==> src/rtl/clock_pkg.sv <==
// Shared BCD types, digit limits and helpers for the time-of-day counter slice.
package clock_pkg;

  typedef struct packed {
    logic [3:0] tens;
    logic [3:0] units;
  } bcd2_t;

  localparam logic [7:0] SEC_LIMIT    = 8'h59;
  localparam logic [7:0] MIN_LIMIT    = 8'h59;
  localparam logic [7:0] HOUR24_LIMIT = 8'h23;
  localparam logic [7:0] HOUR12_LIMIT = 8'h12;

  // In 12-hour mode the day rolls over when the hour leaves 11, not when it wraps 12->01.
  localparam logic [7:0] HOUR12_DAY_LAST = 8'h11;

  function automatic bcd2_t bcd2_inc(input bcd2_t v);
    bcd2_t r;
    if (v.units == 4'd9) begin
      r.tens  = v.tens + 4'd1;
      r.units = 4'd0;
    end else begin
      r.tens  = v.tens;
      r.units = v.units + 4'd1;
    end
    return r;
  endfunction

endpackage

==> src/rtl/bcd2_mod_counter.sv <==
// Two-digit BCD counter that loads wrap_value instead of incrementing past limit.
// The wrap flag is combinational so a chain of these can ripple carries in one cycle.
module bcd2_mod_counter
  import clock_pkg::*;
#(
  parameter logic [7:0] RESET_VALUE = 8'h00
) (
  input  logic       clk,
  input  logic       rst,
  input  logic       clear,
  input  logic       inc,
  input  logic [7:0] limit,
  input  logic [7:0] wrap_value,
  output logic [7:0] value,
  output logic       wrap
);

  assign wrap = inc && (value == limit);

  always_ff @(posedge clk) begin
    if (rst) begin
      value <= RESET_VALUE;
    end else if (clear) begin
      value <= 8'h00;
    end else if (inc) begin
      value <= wrap ? wrap_value : bcd2_inc(value);
    end
  end

endmodule

==> src/rtl/time_of_day_counter.sv <==
// hh:mm:ss BCD time-of-day counter with set mode and minute/day carry pulses.
// Optional alarm comparator is built only when TIME_OF_DAY_ALARM_EN is defined.
module time_of_day_counter
  import clock_pkg::*;
#(
  parameter int         HOUR_MOD = 24,
  parameter logic [7:0] RESET_HH = 8'h00,
  parameter logic [7:0] RESET_MM = 8'h00
) (
  input  logic       clk,
  input  logic       rst,
  input  logic       tick_1s,
  input  logic       set_mode,
  input  logic       inc_min,
  input  logic       inc_hour,
  output logic [7:0] hh,
  output logic [7:0] mm,
  output logic [7:0] ss,
  output logic       min_carry,
  output logic       day_wrap,
  input  logic [7:0] alarm_hh,
  input  logic [7:0] alarm_mm,
  input  logic       alarm_arm,
  output logic       alarm_hit
);

  localparam bit         IS_12H     = (HOUR_MOD == 12);
  localparam logic [7:0] HOUR_LIMIT = IS_12H ? HOUR12_LIMIT : HOUR24_LIMIT;
  localparam logic [7:0] HOUR_WRAP  = IS_12H ? 8'h01 : 8'h00;

  logic run_tick;
  logic sec_wrap;
  logic min_wrap;
  logic hour_wrap;
  logic min_inc;
  logic hour_inc;
  logic day_wrap_next;

  // In set mode the buttons drive minutes and hours directly and the carry chain is cut.
  assign run_tick = tick_1s & ~set_mode;
  assign min_inc  = set_mode ? inc_min  : sec_wrap;
  assign hour_inc = set_mode ? inc_hour : min_wrap;

  bcd2_mod_counter #(.RESET_VALUE(8'h00)) u_sec (
    .clk        (clk),
    .rst        (rst),
    .clear      (set_mode),
    .inc        (run_tick),
    .limit      (SEC_LIMIT),
    .wrap_value (8'h00),
    .value      (ss),
    .wrap       (sec_wrap)
  );

  bcd2_mod_counter #(.RESET_VALUE(RESET_MM)) u_min (
    .clk        (clk),
    .rst        (rst),
    .clear      (1'b0),
    .inc        (min_inc),
    .limit      (MIN_LIMIT),
    .wrap_value (8'h00),
    .value      (mm),
    .wrap       (min_wrap)
  );

  bcd2_mod_counter #(.RESET_VALUE(RESET_HH)) u_hour (
    .clk        (clk),
    .rst        (rst),
    .clear      (1'b0),
    .inc        (hour_inc),
    .limit      (HOUR_LIMIT),
    .wrap_value (HOUR_WRAP),
    .value      (hh),
    .wrap       (hour_wrap)
  );

  assign day_wrap_next = ~set_mode &
                         (IS_12H ? (hour_inc && (hh == HOUR12_DAY_LAST)) : hour_wrap);

  // Pulses are registered so they line up with the counter value they describe.
  always_ff @(posedge clk) begin
    if (rst) begin
      min_carry <= 1'b0;
      day_wrap  <= 1'b0;
    end else begin
      min_carry <= sec_wrap;
      day_wrap  <= day_wrap_next;
    end
  end

`ifdef TIME_OF_DAY_ALARM_EN
  logic [7:0] mm_next;
  logic [7:0] hh_next;
  logic       alarm_match;

  // Only a seconds wrap can land on hh:mm:00, and sec_wrap is already gated to run mode.
  assign mm_next     = min_wrap ? 8'h00 : bcd2_inc(mm);
  assign hh_next     = hour_inc ? (hour_wrap ? HOUR_WRAP : bcd2_inc(hh)) : hh;
  assign alarm_match = sec_wrap && alarm_arm &&
                       (mm_next == alarm_mm) && (hh_next == alarm_hh);

  always_ff @(posedge clk) begin
    if (rst) begin
      alarm_hit <= 1'b0;
    end else begin
      alarm_hit <= alarm_match;
    end
  end
`else
  logic unused_alarm_inputs;

  assign unused_alarm_inputs = ^{alarm_hh, alarm_mm, alarm_arm};
  assign alarm_hit           = 1'b0;
`endif

endmodule

==> config.mk <==
export PLATFORM = ihp-sg13g2
export DESIGN_NAME = time_of_day_counter
export DESIGN_NICKNAME = d
export VERILOG_FILES = /design/src/rtl/clock_pkg.sv /design/src/rtl/bcd2_mod_counter.sv /design/src/rtl/time_of_day_counter.sv
export SDC_FILE = /design/constraint.sdc
export NUM_CORES = 1
export LEC_CHECK = 0
export ABC_AREA = 1
export BUFFER_PORTS_ARGS = -buffer_cell sg13g2_buf_2
export CORE_AREA = 18 18 111 114
export DETAILED_ROUTE_END_ITERATION = 6
export DIE_AREA = 0 0 129 132
export MAX_ROUTING_LAYER = Metal4
export PLACE_DENSITY = 0.75
export SYNTH_ARGS = -nofsm -noshare
export SYNTH_HDL_FRONTEND = slang
export SYNTH_HIERARCHICAL = 1
export SYNTH_SLANG_ARGS = --single-unit
==> constraint.sdc <==
create_clock -name clk -period 6.9 [get_ports clk]
set_input_delay 1.035 -clock clk [delete_from_list [all_inputs] [get_ports clk]]
set_output_delay 1.035 -clock clk [all_outputs]
set_load 0.02 [all_outputs]
# Word-level counts from Yosys, hierarchy flattened
# Index checks and enable logic that the tools add are counted.
# word_totals
register_bits	26
in_bits	23
out_inout_bits	27
word_cells	41
# op_classes
addsub	6
eq_ne	6
muxes	8
bitwise_logic	3
n_reduce_logical	10
# ops
op	n
$mux 8	6
$add 4x1->4 const B	6
$eq 8x7->1 const B	2
$eq 4x4->1 const B	3
$eq 8x6->1 const B	1
$reduce_and 2->1	3
$reduce_bool 2->1	3
$logic_and 1x1->1	3
$and 1x1->1	2
$mux 1	2
$reduce_or 2->1	1
$not 1->1	1

# Logic depth before layout (Yosys ltp)
# Gate-level depths: netlist of run 1.
# logic_depth
ltp_word	9
mapped_depth	26
ltp_nobuf	22

# By module
# The synthesis of run 1 kept the hierarchy.
# by_module_without_submodules
mod	n_inst	cells_per_inst	area_per_inst_um2	seq_area_each_um2
bcd2_mod_counter	3	127	1460.6	391.9
time_of_day_counter	1	16	228.6	98.0

# Worst setup path after synthesis of run 1
# No wires, ideal clock.
# synth_timing
path_kind	input-to-reg
from	input tick_1s
to	register u_hour.value[4]
setup_ns	0.118
t_arrival_ns	3.029
required_time_ns	6.782
slack_ns	3.753
stages	25
path_buffers	4
path_cell_list	nor2b_1 > buf_8 > nand2_1 > nor3_1 > nand4_1 > nor4_1 > nand2_2 > nand2_2 > buf_8 > nand2_1 > nor3_1 > nand4_1 > nor4_1 > nand2_2 > nand2_2 > buf_8 > nand2_2 > nor2_1 > nor2b_2 > nand2_2 > buf_4 > a21oi_2 > nand2_1 > nand2_2 > nor2b_2
# synth_via
elab_chain_len	8
word_cells_on_any_way	9
classes_between	mux (3); bitwise (1); reduce/logical (5)
# synth_lines
element	line_no	text
start: declaration	time_of_day_counter.sv:12	input logic tick_1s,
$and 1x1->1 *	time_of_day_counter.sv:40	assign run_tick = tick_1s & ~set_mode;
$logic_and 1x1->1 *	bcd2_mod_counter.sv:18	assign wrap = inc && (value == limit);
named net sec_wrap	time_of_day_counter.sv:32	logic sec_wrap;
$mux 1 *	time_of_day_counter.sv:41	assign min_inc = set_mode ? inc_min : sec_wrap;
named net min_inc	time_of_day_counter.sv:35	logic min_inc;
$logic_and 1x1->1 *	bcd2_mod_counter.sv:18	
named net min_wrap	time_of_day_counter.sv:33	logic min_wrap;
$mux 1 *	time_of_day_counter.sv:42	assign hour_inc = set_mode ? inc_hour : min_wrap;
named net hour_inc	time_of_day_counter.sv:36	logic hour_inc;
$logic_and 1x1->1	bcd2_mod_counter.sv:18	
$reduce_bool 2->1 (no source line)	n/a	
$reduce_and 2->1 (no source line)	n/a	
end signal: assignment	bcd2_mod_counter.sv:26	value <= wrap ? wrap_value : bcd2_inc(value);
end: declaration	bcd2_mod_counter.sv:14	output logic [7:0] value,
# Mark *: on every way through the listed nets, which the timed path passes. The rest lies on a longest branch.
# A chain may end at the register's enable or synchronous reset.

# Final worst setup path of run 1
# layout_timing
from	input set_mode
to	register u_hour.value[5]
# layout_via
elab_chain_len	9
word_cells_on_any_way	10
classes_between	mux (3); bitwise (2); reduce/logical (5)
# layout_lines
element	line_no	text
start: declaration	time_of_day_counter.sv:13	input logic set_mode,
$not 1->1 *	time_of_day_counter.sv:40	
$and 1x1->1 *	time_of_day_counter.sv:40	
named net run_tick	time_of_day_counter.sv:31	logic run_tick;
$logic_and 1x1->1 *	bcd2_mod_counter.sv:18	
named net sec_wrap	time_of_day_counter.sv:32	
$mux 1 *	time_of_day_counter.sv:41	
named net min_inc	time_of_day_counter.sv:35	
$logic_and 1x1->1 *	bcd2_mod_counter.sv:18	
named net min_wrap	time_of_day_counter.sv:33	
$mux 1 *	time_of_day_counter.sv:42	
named net hour_inc	time_of_day_counter.sv:36	
$logic_and 1x1->1	bcd2_mod_counter.sv:18	
$reduce_bool 2->1 (no source line)	n/a	
$reduce_and 2->1 (no source line)	n/a	
# Marked as above.

==> flow_summary.yaml, run 1 <==
final_layout:
  fillerInstances: 509
  final_net_count: 565
  synthToLayoutAreaGrowth_pct: 23.2
  regArea_um2: 1270
  post_route_cells_drive_above_1_share_pct: 17.7
  area_of_the_multi_input_gates_um2: 2840
  diodes: 0
drt:
  drt-wirelength-per-cell_um: 15.0
  via_count: 2565
  post-route-drc-count: 0
  postRouteAntennaNets: 0
  drt_first_iter_violations: 139
  post_drt_via_cell_ratio: 4.73
  total_iterations_of_the_first_detailed_routing_run: 4
  routed_wl_um: 8130
clock_tree:
  cts_max_path_buffers: 2
  post_cts_resize_count: 0
  path_clk_slew_ns: 0.05
  ctsHoldBuffers: 0
  insertion_delay_ns: 0.20
  post_cts.repair.setup_buffers: 0
  clock_tree.root_cell: "sg13g2_buf_4"
  tritoncts.num_buffers: 5
  tritoncts_clock_tree: "done"
  ctsHtreeMaxLevel: 2
  numClockSinks: 26
logic_synthesis:
  synthFlopType: "sg13g2_dfrbpq_1"
  mappedNetlistArea_um2: 4610
  synthCells: 397
  netlist_top_cells_area: "sg13g2_dfrbpq_1 (28%), sg13g2_nand2_1 (15%), sg13g2_xnor2_1 (6.6%), sg13g2_nand3_1 (6.5%), sg13g2_nand2_2 (5.9%)"
  synth_area_leader_cell: "sg13g2_dfrbpq_1"
  yosysMostFrequentCell: "sg13g2_nand2_1"
  netlist-cell-type-count: 29
  synth.avg_cell_area_um2: 11.6
  synth_seq_area_share_pct: 27.6
  number_of_warnings_reported_in_the_yosys_synthesis_log: 6
  yosys_register_bits: 26
  netlist_top_cells_count: "sg13g2_nand2_1 (98), sg13g2_inv_1 (37), sg13g2_nand3_1 (33)"
  synthDominantCellAreaShare_pct: 27.6
worst_setup_path:
  worstSetupPathType: "primary input to flop"
  cp-end-kind: "flop"
  worst_path_dominant_cell_family: "simple AND/OR/NAND/NOR gates"
  worstPathMaxFanout: 8
  crit_chain: "buf_2, nor2b_1, nand2_1, nor3_1, nand4_1, nor4_1, nand2_2, nand2_2, nand2_1, nor3_1, nand4_1, nor4_1, nand2_2, nand2_2, nand2_2, nor2_1, nor2b_2, nand2_2, buf_1, nand2_1, nand2_2, nand2_1, nand2_1, nor2_1"
  worstPathRequired_ns: 6.98
  largest_incremental_delay_on_the_critical_path_ns: 0.23
  rr_worst_depth: 22
  critical_path_depth: 24
  critical_path.most_common_cell: "sg13g2_nand2_2"
  crit_buf_inv: 2
  worstSetupStartpointType: "primary input"
  cell_with_the_largest_stage_delay_on_the_worst_path: "sg13g2_nor4_1"
  crit_arrival_ns: 3.35
timing:
  fmax_mhz: 306
  rsz0062_at_grt: "no"
  finClkSkew_ns: 0.00943
  post-route-period-util_pct: 47.3
  report.final.setup_viol: 0
  final_critical_period_ns: 3.27
  report.final.hold_viol_count: 0
  max_slew_margin_pct: 89.9
  tightest_slew_ns: 0.254
  timing_max_transition_violations_final: 0
  fin_ws_ns: 3.63
  finalSetupTns_ns: 0
  drv_fanout: 0
floorplanning:
  floorplan.die.height_um: 132
  design.die.area_um2: 17000
  floorplan.tapcells: 0
  placementRows: 25
  chipWidth_um: 129
  io_pins: 50
  core_area_um2: 8750
  initial_utilization_pct: 52.7
power_and_ir_drop:
  static-leakage-power_nw: 207
  vdd.ir_drop.worst_mv: 1.03
  power_per_cell_area_nw_per_um2: 53.5
global_route:
  global_route.usage.total_pct: 9.33
  grt_max_degree: 9
  grt_pass1_vias: 2488
  global_route_total_overflow: 0
  grt_antenna_before_repair: 0
  grt_first_pass_wirelength_um: 13400
placed_design:
  preCtsSetupSlack_ns: 3.40
  gp_routability_congestion: 0.589
  total_of_buffers_placed_on_input_and_output_ports: 31
  hpwlAfterDp_um: 6690
outcome:
  outcome: "finished clean"
job:
  maxCapViolCount: 0
hold_path:
  hold_path_class: "flop to flop"
  count_of_cells_along_the_worst_hold_path: 2
## per-layer routing
| metal | global-route usage (%) | up-vias | wire length, µm | part of all wire (%) |
|---|---|---|---|---|
| Metal3 | 10.7 | 42 | 3510 | 43 |
| Metal1 | - | 1456 | - | - |
| Metal5 | - | - | 0 | 0 |
| Metal4 | 0 | 0 | 176 | 2.2 |
| Metal2 | 16.9 | 1067 | 4450 | 55 |
## area by class of cell
| class | instances | area share [%] |
|---|---|---|
| tie cells | 113 | 14.4 |
| flip-flops and latches | 26 | 22.4 |
| repair buffers | 37 | 5.72 |
| clock buffers | 5 | 1.28 |
| clock inverters | 2 | 0.192 |
| inverters | 53 | 6.04 |
| multi-input cells | 306 | 49.9 |
## report_power, final
part,internal (mW),switching [mW]
clock,0.0278,0.0367
combinational,0.0116,0.0208
sequential,0.205,0.00184
## metrics by stage
| stage | utilization, % | hold WS (ns) | power, mW | std cells | area (µm²) |
|---|---|---|---|---|---|
| after global placement | 63.9 | 0.349 | 0.241 | 535 | 5600 |
| after detailed placement | 63.9 | 0.353 | 0.241 | 535 | 5600 |
| final | 64.9 | 0.372 | 0.304 | 542 | 5680 |
| after global routing | 64.9 | 0.406 | 0.319 | 542 | 5680 |
| after CTS | 64.9 | 0.370 | 0.306 | 542 | 5680 |
| after floorplan | - | 0.385 | 0.236 | 505 | 5390 |
## final timing paths
kind | startpoint | endpoint | slack, ns
max | set_mode | u_hour/value[5] | 3.63
min | u_hour/value[3] | u_hour/value[3] | 0.37
max reg2reg | u_sec/value[3] | u_hour/value[5] | 4.37
min reg2reg | u_hour/value[3] | u_hour/value[3] | 0.37
## cells in the final DEF, fill, tap and decap left out, types with 11 or more instances in the layout
cell,n
sg13g2_tielo,56
sg13g2_nand2_1,98
sg13g2_nand3_1,33
sg13g2_nor2b_1,11
sg13g2_nor2_1,27
sg13g2_inv_1,39
sg13g2_tiehi,57
sg13g2_o21ai_1,18
sg13g2_buf_2,31
sg13g2_xnor2_1,21
sg13g2_nand2_2,25
sg13g2_a21oi_1,24
sg13g2_dfrbpq_1,26
## logic make-up after synthesis
kind of cell	count (synthesis)	synth area share (%)
other	5	0.787
XOR/XNOR	21	6.61
flip-flops	26	27.6
AND/OR/NAND/NOR	237	45.0
buffers and inverters	60	10.1
AO/OA/AOI/OAI	48	9.92
## sequential cells by signal (all words and copies together), names as in the netlist
name	count
u_hour/value	8
u_min/value	8
u_sec/value	8
day_wrap	1
min_carry	1
## worst reg2reg max path, stage delays in order (launching register included)
cell,delay [ns]
sg13g2_dfrbpq_1,0.23
sg13g2_inv_1,0.11
sg13g2_a22oi_1,0.11
sg13g2_nand4_1,0.14
sg13g2_nor4_1,0.23
sg13g2_nand2_2,0.10
sg13g2_nand2_2,0.04
sg13g2_nand2_1,0.06
sg13g2_nor3_1,0.09
sg13g2_nand4_1,0.12
sg13g2_nor4_1,0.17
sg13g2_nand2_2,0.09
sg13g2_nand2_2,0.05
sg13g2_nand2_2,0.06
sg13g2_nor2_1,0.06
sg13g2_nor2b_2,0.16
sg13g2_nand2_2,0.13
sg13g2_buf_1,0.18
sg13g2_nand2_1,0.07
sg13g2_nand2_2,0.09
sg13g2_nand2_1,0.05
sg13g2_nand2_1,0.05
sg13g2_nor2_1,0.05
Note: power is estimated with default switching activity, not from simulation.
==> run 2: changes to the inputs <==
==> constraint.sdc (replaced) <==
create_clock -name clk -period 3.1 [get_ports clk]
set_input_delay 0.465 -clock clk [delete_from_list [all_inputs] [get_ports clk]]
set_output_delay 0.465 -clock clk [all_outputs]
set_load 0.02 [all_outputs]
==> flow_summary.yaml, run 2 (same netlist as run 1, synthesis figures left out) <==
power_and_ir_drop:
  netSwitchingPower_mw: 0.126
  internal_power_mw: 0.544
  swShare_pct: 18.8
  p_total_mw: 0.670
  combPwrFrac_pct: 10.8
  vdd.ir_drop.worst_mv: 2.29
  power_frac_seq_pct: 68.7
  power_per_cell_area_nw_per_um2: 118
  static-leakage-power_nw: 202
  clock_power_share_pct: 20.5
clock_tree:
  post_cts.repair.setup_buffers: 0
  post_cts_resize_count: 0
  cts_max_path_buffers: 2
  path_clk_slew_ns: 0.05
  insertion_delay_ns: 0.20
  clock_tree.root_cell: "sg13g2_buf_4"
  ctsHoldBuffers: 0
  ctsHtreeMaxLevel: 2
  tritoncts.num_buffers: 5
  tritoncts_clock_tree: "done"
  numClockSinks: 26
worst_setup_path:
  worstSetupStartpointType: "primary input"
  cp-end-kind: "flop"
  rr_worst_depth: 21
  crit_arrival_ns: 2.74
  timing.reg2reg.setup_slack_ns: 0.61
  r2r_end: "u_hour/value[4]"
  worstSetupPathType: "primary input to flop"
  crit_path_start: "set_mode"
  worstPathRequired_ns: 3.19
  worstReg2RegStart: "u_sec/value[3]"
  timing.critical_path.to: "u_hour/value[4]"
  worstPathMaxFanout: 7
timing:
  tightest_slew_ns: 0.264
  drv_fanout: 0
  fmax_mhz: 377
  timing_max_transition_violations_final: 0
  finClkSkew_ns: 0.00486
  final_critical_period_ns: 2.65
  finalSetupTns_ns: 0
  report.final.setup_viol: 0
  max_slew_margin_pct: 89.5
  post-route-period-util_pct: 85.5
  report.final.hold_viol_count: 0
  rsz0062_at_grt: "no"
  fin_ws_ns: 0.448
outcome:
  outcome: "finished clean"
final_layout:
  most-common-layout-cells: "sg13g2_nand2_1 (98), sg13g2_tiehi (57), sg13g2_tielo (56), sg13g2_inv_1 (39), sg13g2_nand3_1 (33)"
  reg_top3: "u_hour/value (8), u_min/value (8), u_sec/value (8)"
  synthToLayoutAreaGrowth_pct: 23.2
  post_route_cells_drive_above_1_share_pct: 17.7
  layout.cells.most_common: "sg13g2_nand2_1"
  final_cells: 542
  diodes: 0
  final_net_count: 565
drt:
  via_count: 2533
  postRouteAntennaNets: 0
  drt-wirelength-per-cell_um: 14.9
  post_drt_via_cell_ratio: 4.67
  drt_first_iter_violations: 121
  post-route-drc-count: 0
  routed_wl_um: 8070
  total_iterations_of_the_first_detailed_routing_run: 4
job:
  maxCapViolCount: 0
global_route:
  grt_pass1_vias: 2495
  grt_max_degree: 9
  global_route_total_overflow: 0
  global_route.usage.total_pct: 9.39
  grt_antenna_before_repair: 0
  grt_first_pass_wirelength_um: 13600
floorplanning:
  io_pins: 50
  placementRows: 25
  floorplan.tapcells: 0
  initial_utilization_pct: 52.7
  core_area_um2: 8750
  floorplan.die.height_um: 132
  design.die.area_um2: 17000
  chipWidth_um: 129
placed_design:
  total_of_buffers_placed_on_input_and_output_ports: 31
  dp_cell_count: 535
  gp_routability_congestion: 0.589
  hpwlAfterDp_um: 6660
  preCtsSetupSlack_ns: 0.230
hold_path:
  count_of_cells_along_the_worst_hold_path: 2
  hold_path_class: "flop to flop"
## run 2: cell counts in the layout (fill, tap and decap cells not counted)
Identical to the previous run, type by type.
## run 2: worst max-delay path, stage by stage
cell            delay [ns]
sg13g2_buf_2          0.11
sg13g2_nor2b_1        0.10
sg13g2_nand2_1        0.07
sg13g2_nor3_1         0.09
sg13g2_nand4_1        0.11
sg13g2_nor4_1         0.23
sg13g2_nand2_2        0.10
sg13g2_nand2_2        0.04
sg13g2_nand2_1        0.05
sg13g2_nor3_1         0.09
sg13g2_nand4_1        0.12
sg13g2_nor4_1         0.17
sg13g2_nand2_2        0.09
sg13g2_nand2_2        0.05
sg13g2_nand2_2        0.05
sg13g2_nor2_1         0.07
sg13g2_nor2b_2        0.17
sg13g2_nand2_2        0.14
sg13g2_buf_1          0.16
sg13g2_a21oi_2        0.12
sg13g2_nand2_1        0.08
sg13g2_nand2_2        0.04
sg13g2_nor2b_2        0.03
## run 2: power groups by stage
| stage | combinational [mW] | clock (mW) | sequential, mW |
|---|---|---|---|
| 2_1_floorplan | 0.0573 | 0 | 0.468 |
| 3_3_place_gp | 0.0684 | 0 | 0.467 |
| 3_5_place_dp | 0.0694 | 0 | 0.467 |
| 4_1_cts | 0.0697 | 0.144 | 0.460 |
| 5_1_grt | 0.0829 | 0.159 | 0.460 |
| 6_report | 0.0723 | 0.137 | 0.460 |
## run 2: stage by stage
step	hold WS, ns	area [µm²]	util (%)
after floorplan	0.385	5390	-
after global placement	0.351	5600	63.9
after detailed placement	0.353	5600	63.9
after CTS	0.367	5680	64.9
after global routing	0.379	5680	64.9
final	0.366	5680	64.9
## run 2: routing by layer
metal	global-route usage [%]	wire, µm	vias to the layer above
Metal5	-	0	-
Metal4	0	175	0
Metal3	10.8	3440	47
Metal2	17.1	4450	1032
Metal1	-	-	1454
## run 2: worst min-delay path by stage
stage                          from         endpoint  slack [ns]
floorplan            u_sec/value[3]   u_sec/value[3]        0.39
global placement    u_hour/value[3]  u_hour/value[3]        0.35
detailed placement  u_hour/value[3]  u_hour/value[3]        0.35
CTS                 u_hour/value[3]  u_hour/value[3]        0.37
global route        u_hour/value[3]  u_hour/value[3]        0.38
finish              u_hour/value[3]  u_hour/value[3]        0.37
## run 2: final cells by class
| cell class | count | area (µm²) |
|---|---|---|
| clock buffers | 5 | 72.6 |
| clock inverters | 2 | 10.9 |
| fillers | 535 | 3070 |
| inverters | 53 | 343 |
| multi-input cells | 306 | 2840 |
| flip-flops and latches | 26 | 1270 |
| tie cells | 113 | 820 |
| repair buffers | 37 | 325 |
==> run 3: changes to the inputs <==
--- a/config.mk
+++ b/config.mk
@@ -12,6 +12,7 @@
 export DIE_AREA = 0 0 129 132
 export MAX_ROUTING_LAYER = Metal4
 export PLACE_DENSITY = 0.75
+export REMOVE_ABC_BUFFERS = 1
 export SYNTH_ARGS = -nofsm -noshare
 export SYNTH_HDL_FRONTEND = slang
 export SYNTH_HIERARCHICAL = 1
==> flow_summary.yaml, run 3 (same netlist as run 1, synthesis figures left out) <==
worst_setup_path:
  worstSetupPathType: "primary input to flop"
  timing.reg2reg.setup_slack_ns: 0.64
  worstSetupStartpointType: "primary input"
  worstPathMaxFanout: 8
  crit_arrival_ns: 2.68
  r2r_end: "u_hour/value[2]"
  rr_worst_depth: 20
  worstReg2RegStart: "u_sec/value[3]"
  worstPathRequired_ns: 3.18
  cp-end-kind: "flop"
drt:
  via_count: 2510
  wl_metal3_um: 3430
  routed-wl-metal4_um: 140
  post_drt_via_cell_ratio: 4.63
  routed_wl_um: 8320
  total_iterations_of_the_first_detailed_routing_run: 4
  drt-wirelength-per-cell_um: 15.3
  total_routed_wire_length_on_the_metal2_layer_um: 4740
  post-route-drc-count: 0
  drt_first_iter_violations: 115
  postRouteAntennaNets: 0
timing:
  tightest_slew_ns: 0.264
  drv_fanout: 0
  timing_max_transition_violations_final: 0
  finalSetupTns_ns: 0
  max_slew_margin_pct: 89.5
  post-route-period-util_pct: 83.9
  report.final.setup_viol: 0
  report.final.hold_viol_count: 0
  rsz0062_at_grt: "no"
  fmax_mhz: 384
  final_critical_period_ns: 2.60
  finClkSkew_ns: 0.00699
final_layout:
  final_cells: 542
  diodes: 0
  final_net_count: 565
  most-common-layout-cells: "sg13g2_nand2_1 (98), sg13g2_tiehi (57), sg13g2_tielo (56), sg13g2_inv_1 (39), sg13g2_nand3_1 (33)"
  synthToLayoutAreaGrowth_pct: 23.2
  reg_top3: "u_hour/value (8), u_min/value (8), u_sec/value (8)"
  post_route_cells_drive_above_1_share_pct: 17.7
  layout.cells.most_common: "sg13g2_nand2_1"
  fin_area_um2: 5680
clock_tree:
  ctsHoldBuffers: 0
  clock_tree.root_cell: "sg13g2_buf_4"
  tritoncts.num_buffers: 5
  numClockSinks: 26
  post_cts.repair.setup_buffers: 0
  cts_max_path_buffers: 2
  post_cts_resize_count: 0
  insertion_delay_ns: 0.20
  ctsHtreeMaxLevel: 2
  tritoncts_clock_tree: "done"
  path_clk_slew_ns: 0.05
hold_path:
  holdPathEnd: "u_min/value[3]"
  timing.hold.worst.start: "u_min/value[3]"
  hold_path_class: "flop to flop"
  count_of_cells_along_the_worst_hold_path: 2
power_and_ir_drop:
  static-leakage-power_nw: 203
  vdd.ir_drop.worst_mv: 2.71
  power_per_cell_area_nw_per_um2: 119
global_route:
  grt_pass1_vias: 2439
  grt_first_pass_wirelength_um: 13700
  grt_antenna_before_repair: 0
  global_route_total_overflow: 0
  grt_max_degree: 9
  global_route.usage.total_pct: 9.65
placed_design:
  hpwlAfterDp_um: 6890
  total_of_buffers_placed_on_input_and_output_ports: 31
  dp_cell_count: 535
  gp_routability_congestion: 0.589
  post_dp_cell_area_um2: 5600
floorplanning:
  initial_utilization_pct: 52.7
  io_pins: 50
  design.die.area_um2: 17000
  core_area_um2: 8750
  placementRows: 25
  chipWidth_um: 129
  floorplan.tapcells: 0
  floorplan.die.height_um: 132
job:
  maxCapViolCount: 0
outcome:
  outcome: "finished clean"
run 3: through the flow:
stage / setup WS [ns] / hold WS, ns / power (mW) / utilization (%)
after floorplan: 0.396 / 0.385 / 0.521 / -
after global placement: 0.321 / 0.356 / 0.536 / 63.9
after detailed placement: 0.281 / 0.360 / 0.537 / 63.9
after CTS: 0.486 / 0.374 / 0.676 / 64.9
after global routing: 0.285 / 0.409 / 0.702 / 64.9
final: 0.498 / 0.371 / 0.675 / 64.9
run 3: worst max path at each step:
| stage | startpoint | to |
|---|---|---|
| 5_1_grt | set_mode | u_hour/value[2] |
| 4_1_cts | set_mode | u_hour/value[2] |
| 3_3_place_gp | set_mode | u_hour/value[2] |
| 2_1_floorplan | tick_1s | u_hour/value[5] |
| 3_5_place_dp | set_mode | u_hour/value[2] |
| 6_report | set_mode | u_hour/value[2] |
run 3: layout make-up:
type / instances / area [µm²]
multi-input cells: 306 / 2840
inverters: 53 / 343
repair buffers: 37 / 325
flip-flops and latches: 26 / 1270
clock inverters: 2 / 10.9
tie cells: 113 / 820
fillers: 518 / 3070
clock buffers: 5 / 72.6
run 3: report_power, final:
group	switching, mW	total, mW	internal [mW]
Clock	0.0799	0.142	0.0618
Sequential	0.00404	0.460	0.456
Combinational	0.0469	0.0728	0.0259
Total	0.131	0.675	0.544
run 3: worst max-delay path, stage by stage:
cell and delay [ns]:
sg13g2_buf_2 0.11, sg13g2_nor2b_1 0.09, sg13g2_nand2_1 0.07, sg13g2_nor3_1 0.09, sg13g2_nand4_1 0.13, sg13g2_nor4_1 0.24, sg13g2_nand2_2 0.10, sg13g2_nand2_2 0.04
sg13g2_nand2_1 0.05, sg13g2_nor3_1 0.08, sg13g2_nand4_1 0.10, sg13g2_nor4_1 0.16, sg13g2_nand2_2 0.09, sg13g2_nand2_2 0.06, sg13g2_nand2_2 0.05, sg13g2_nor2_1 0.06
sg13g2_nor2b_2 0.16, sg13g2_nand2_2 0.16, sg13g2_buf_1 0.16, sg13g2_nand2_1 0.05, sg13g2_nand3_1 0.09, sg13g2_a21oi_1 0.08
run 3: layer usage:
| metal | GRT usage (%) | up-vias | share of wire [%] |
|---|---|---|---|
| Metal1 | - | 1454 | - |
| Metal2 | 18.1 | 1022 | 57 |
| Metal4 | 0 | 0 | 1.7 |
| Metal3 | 10.6 | 34 | 41 |
| Metal5 | - | - | 0 |
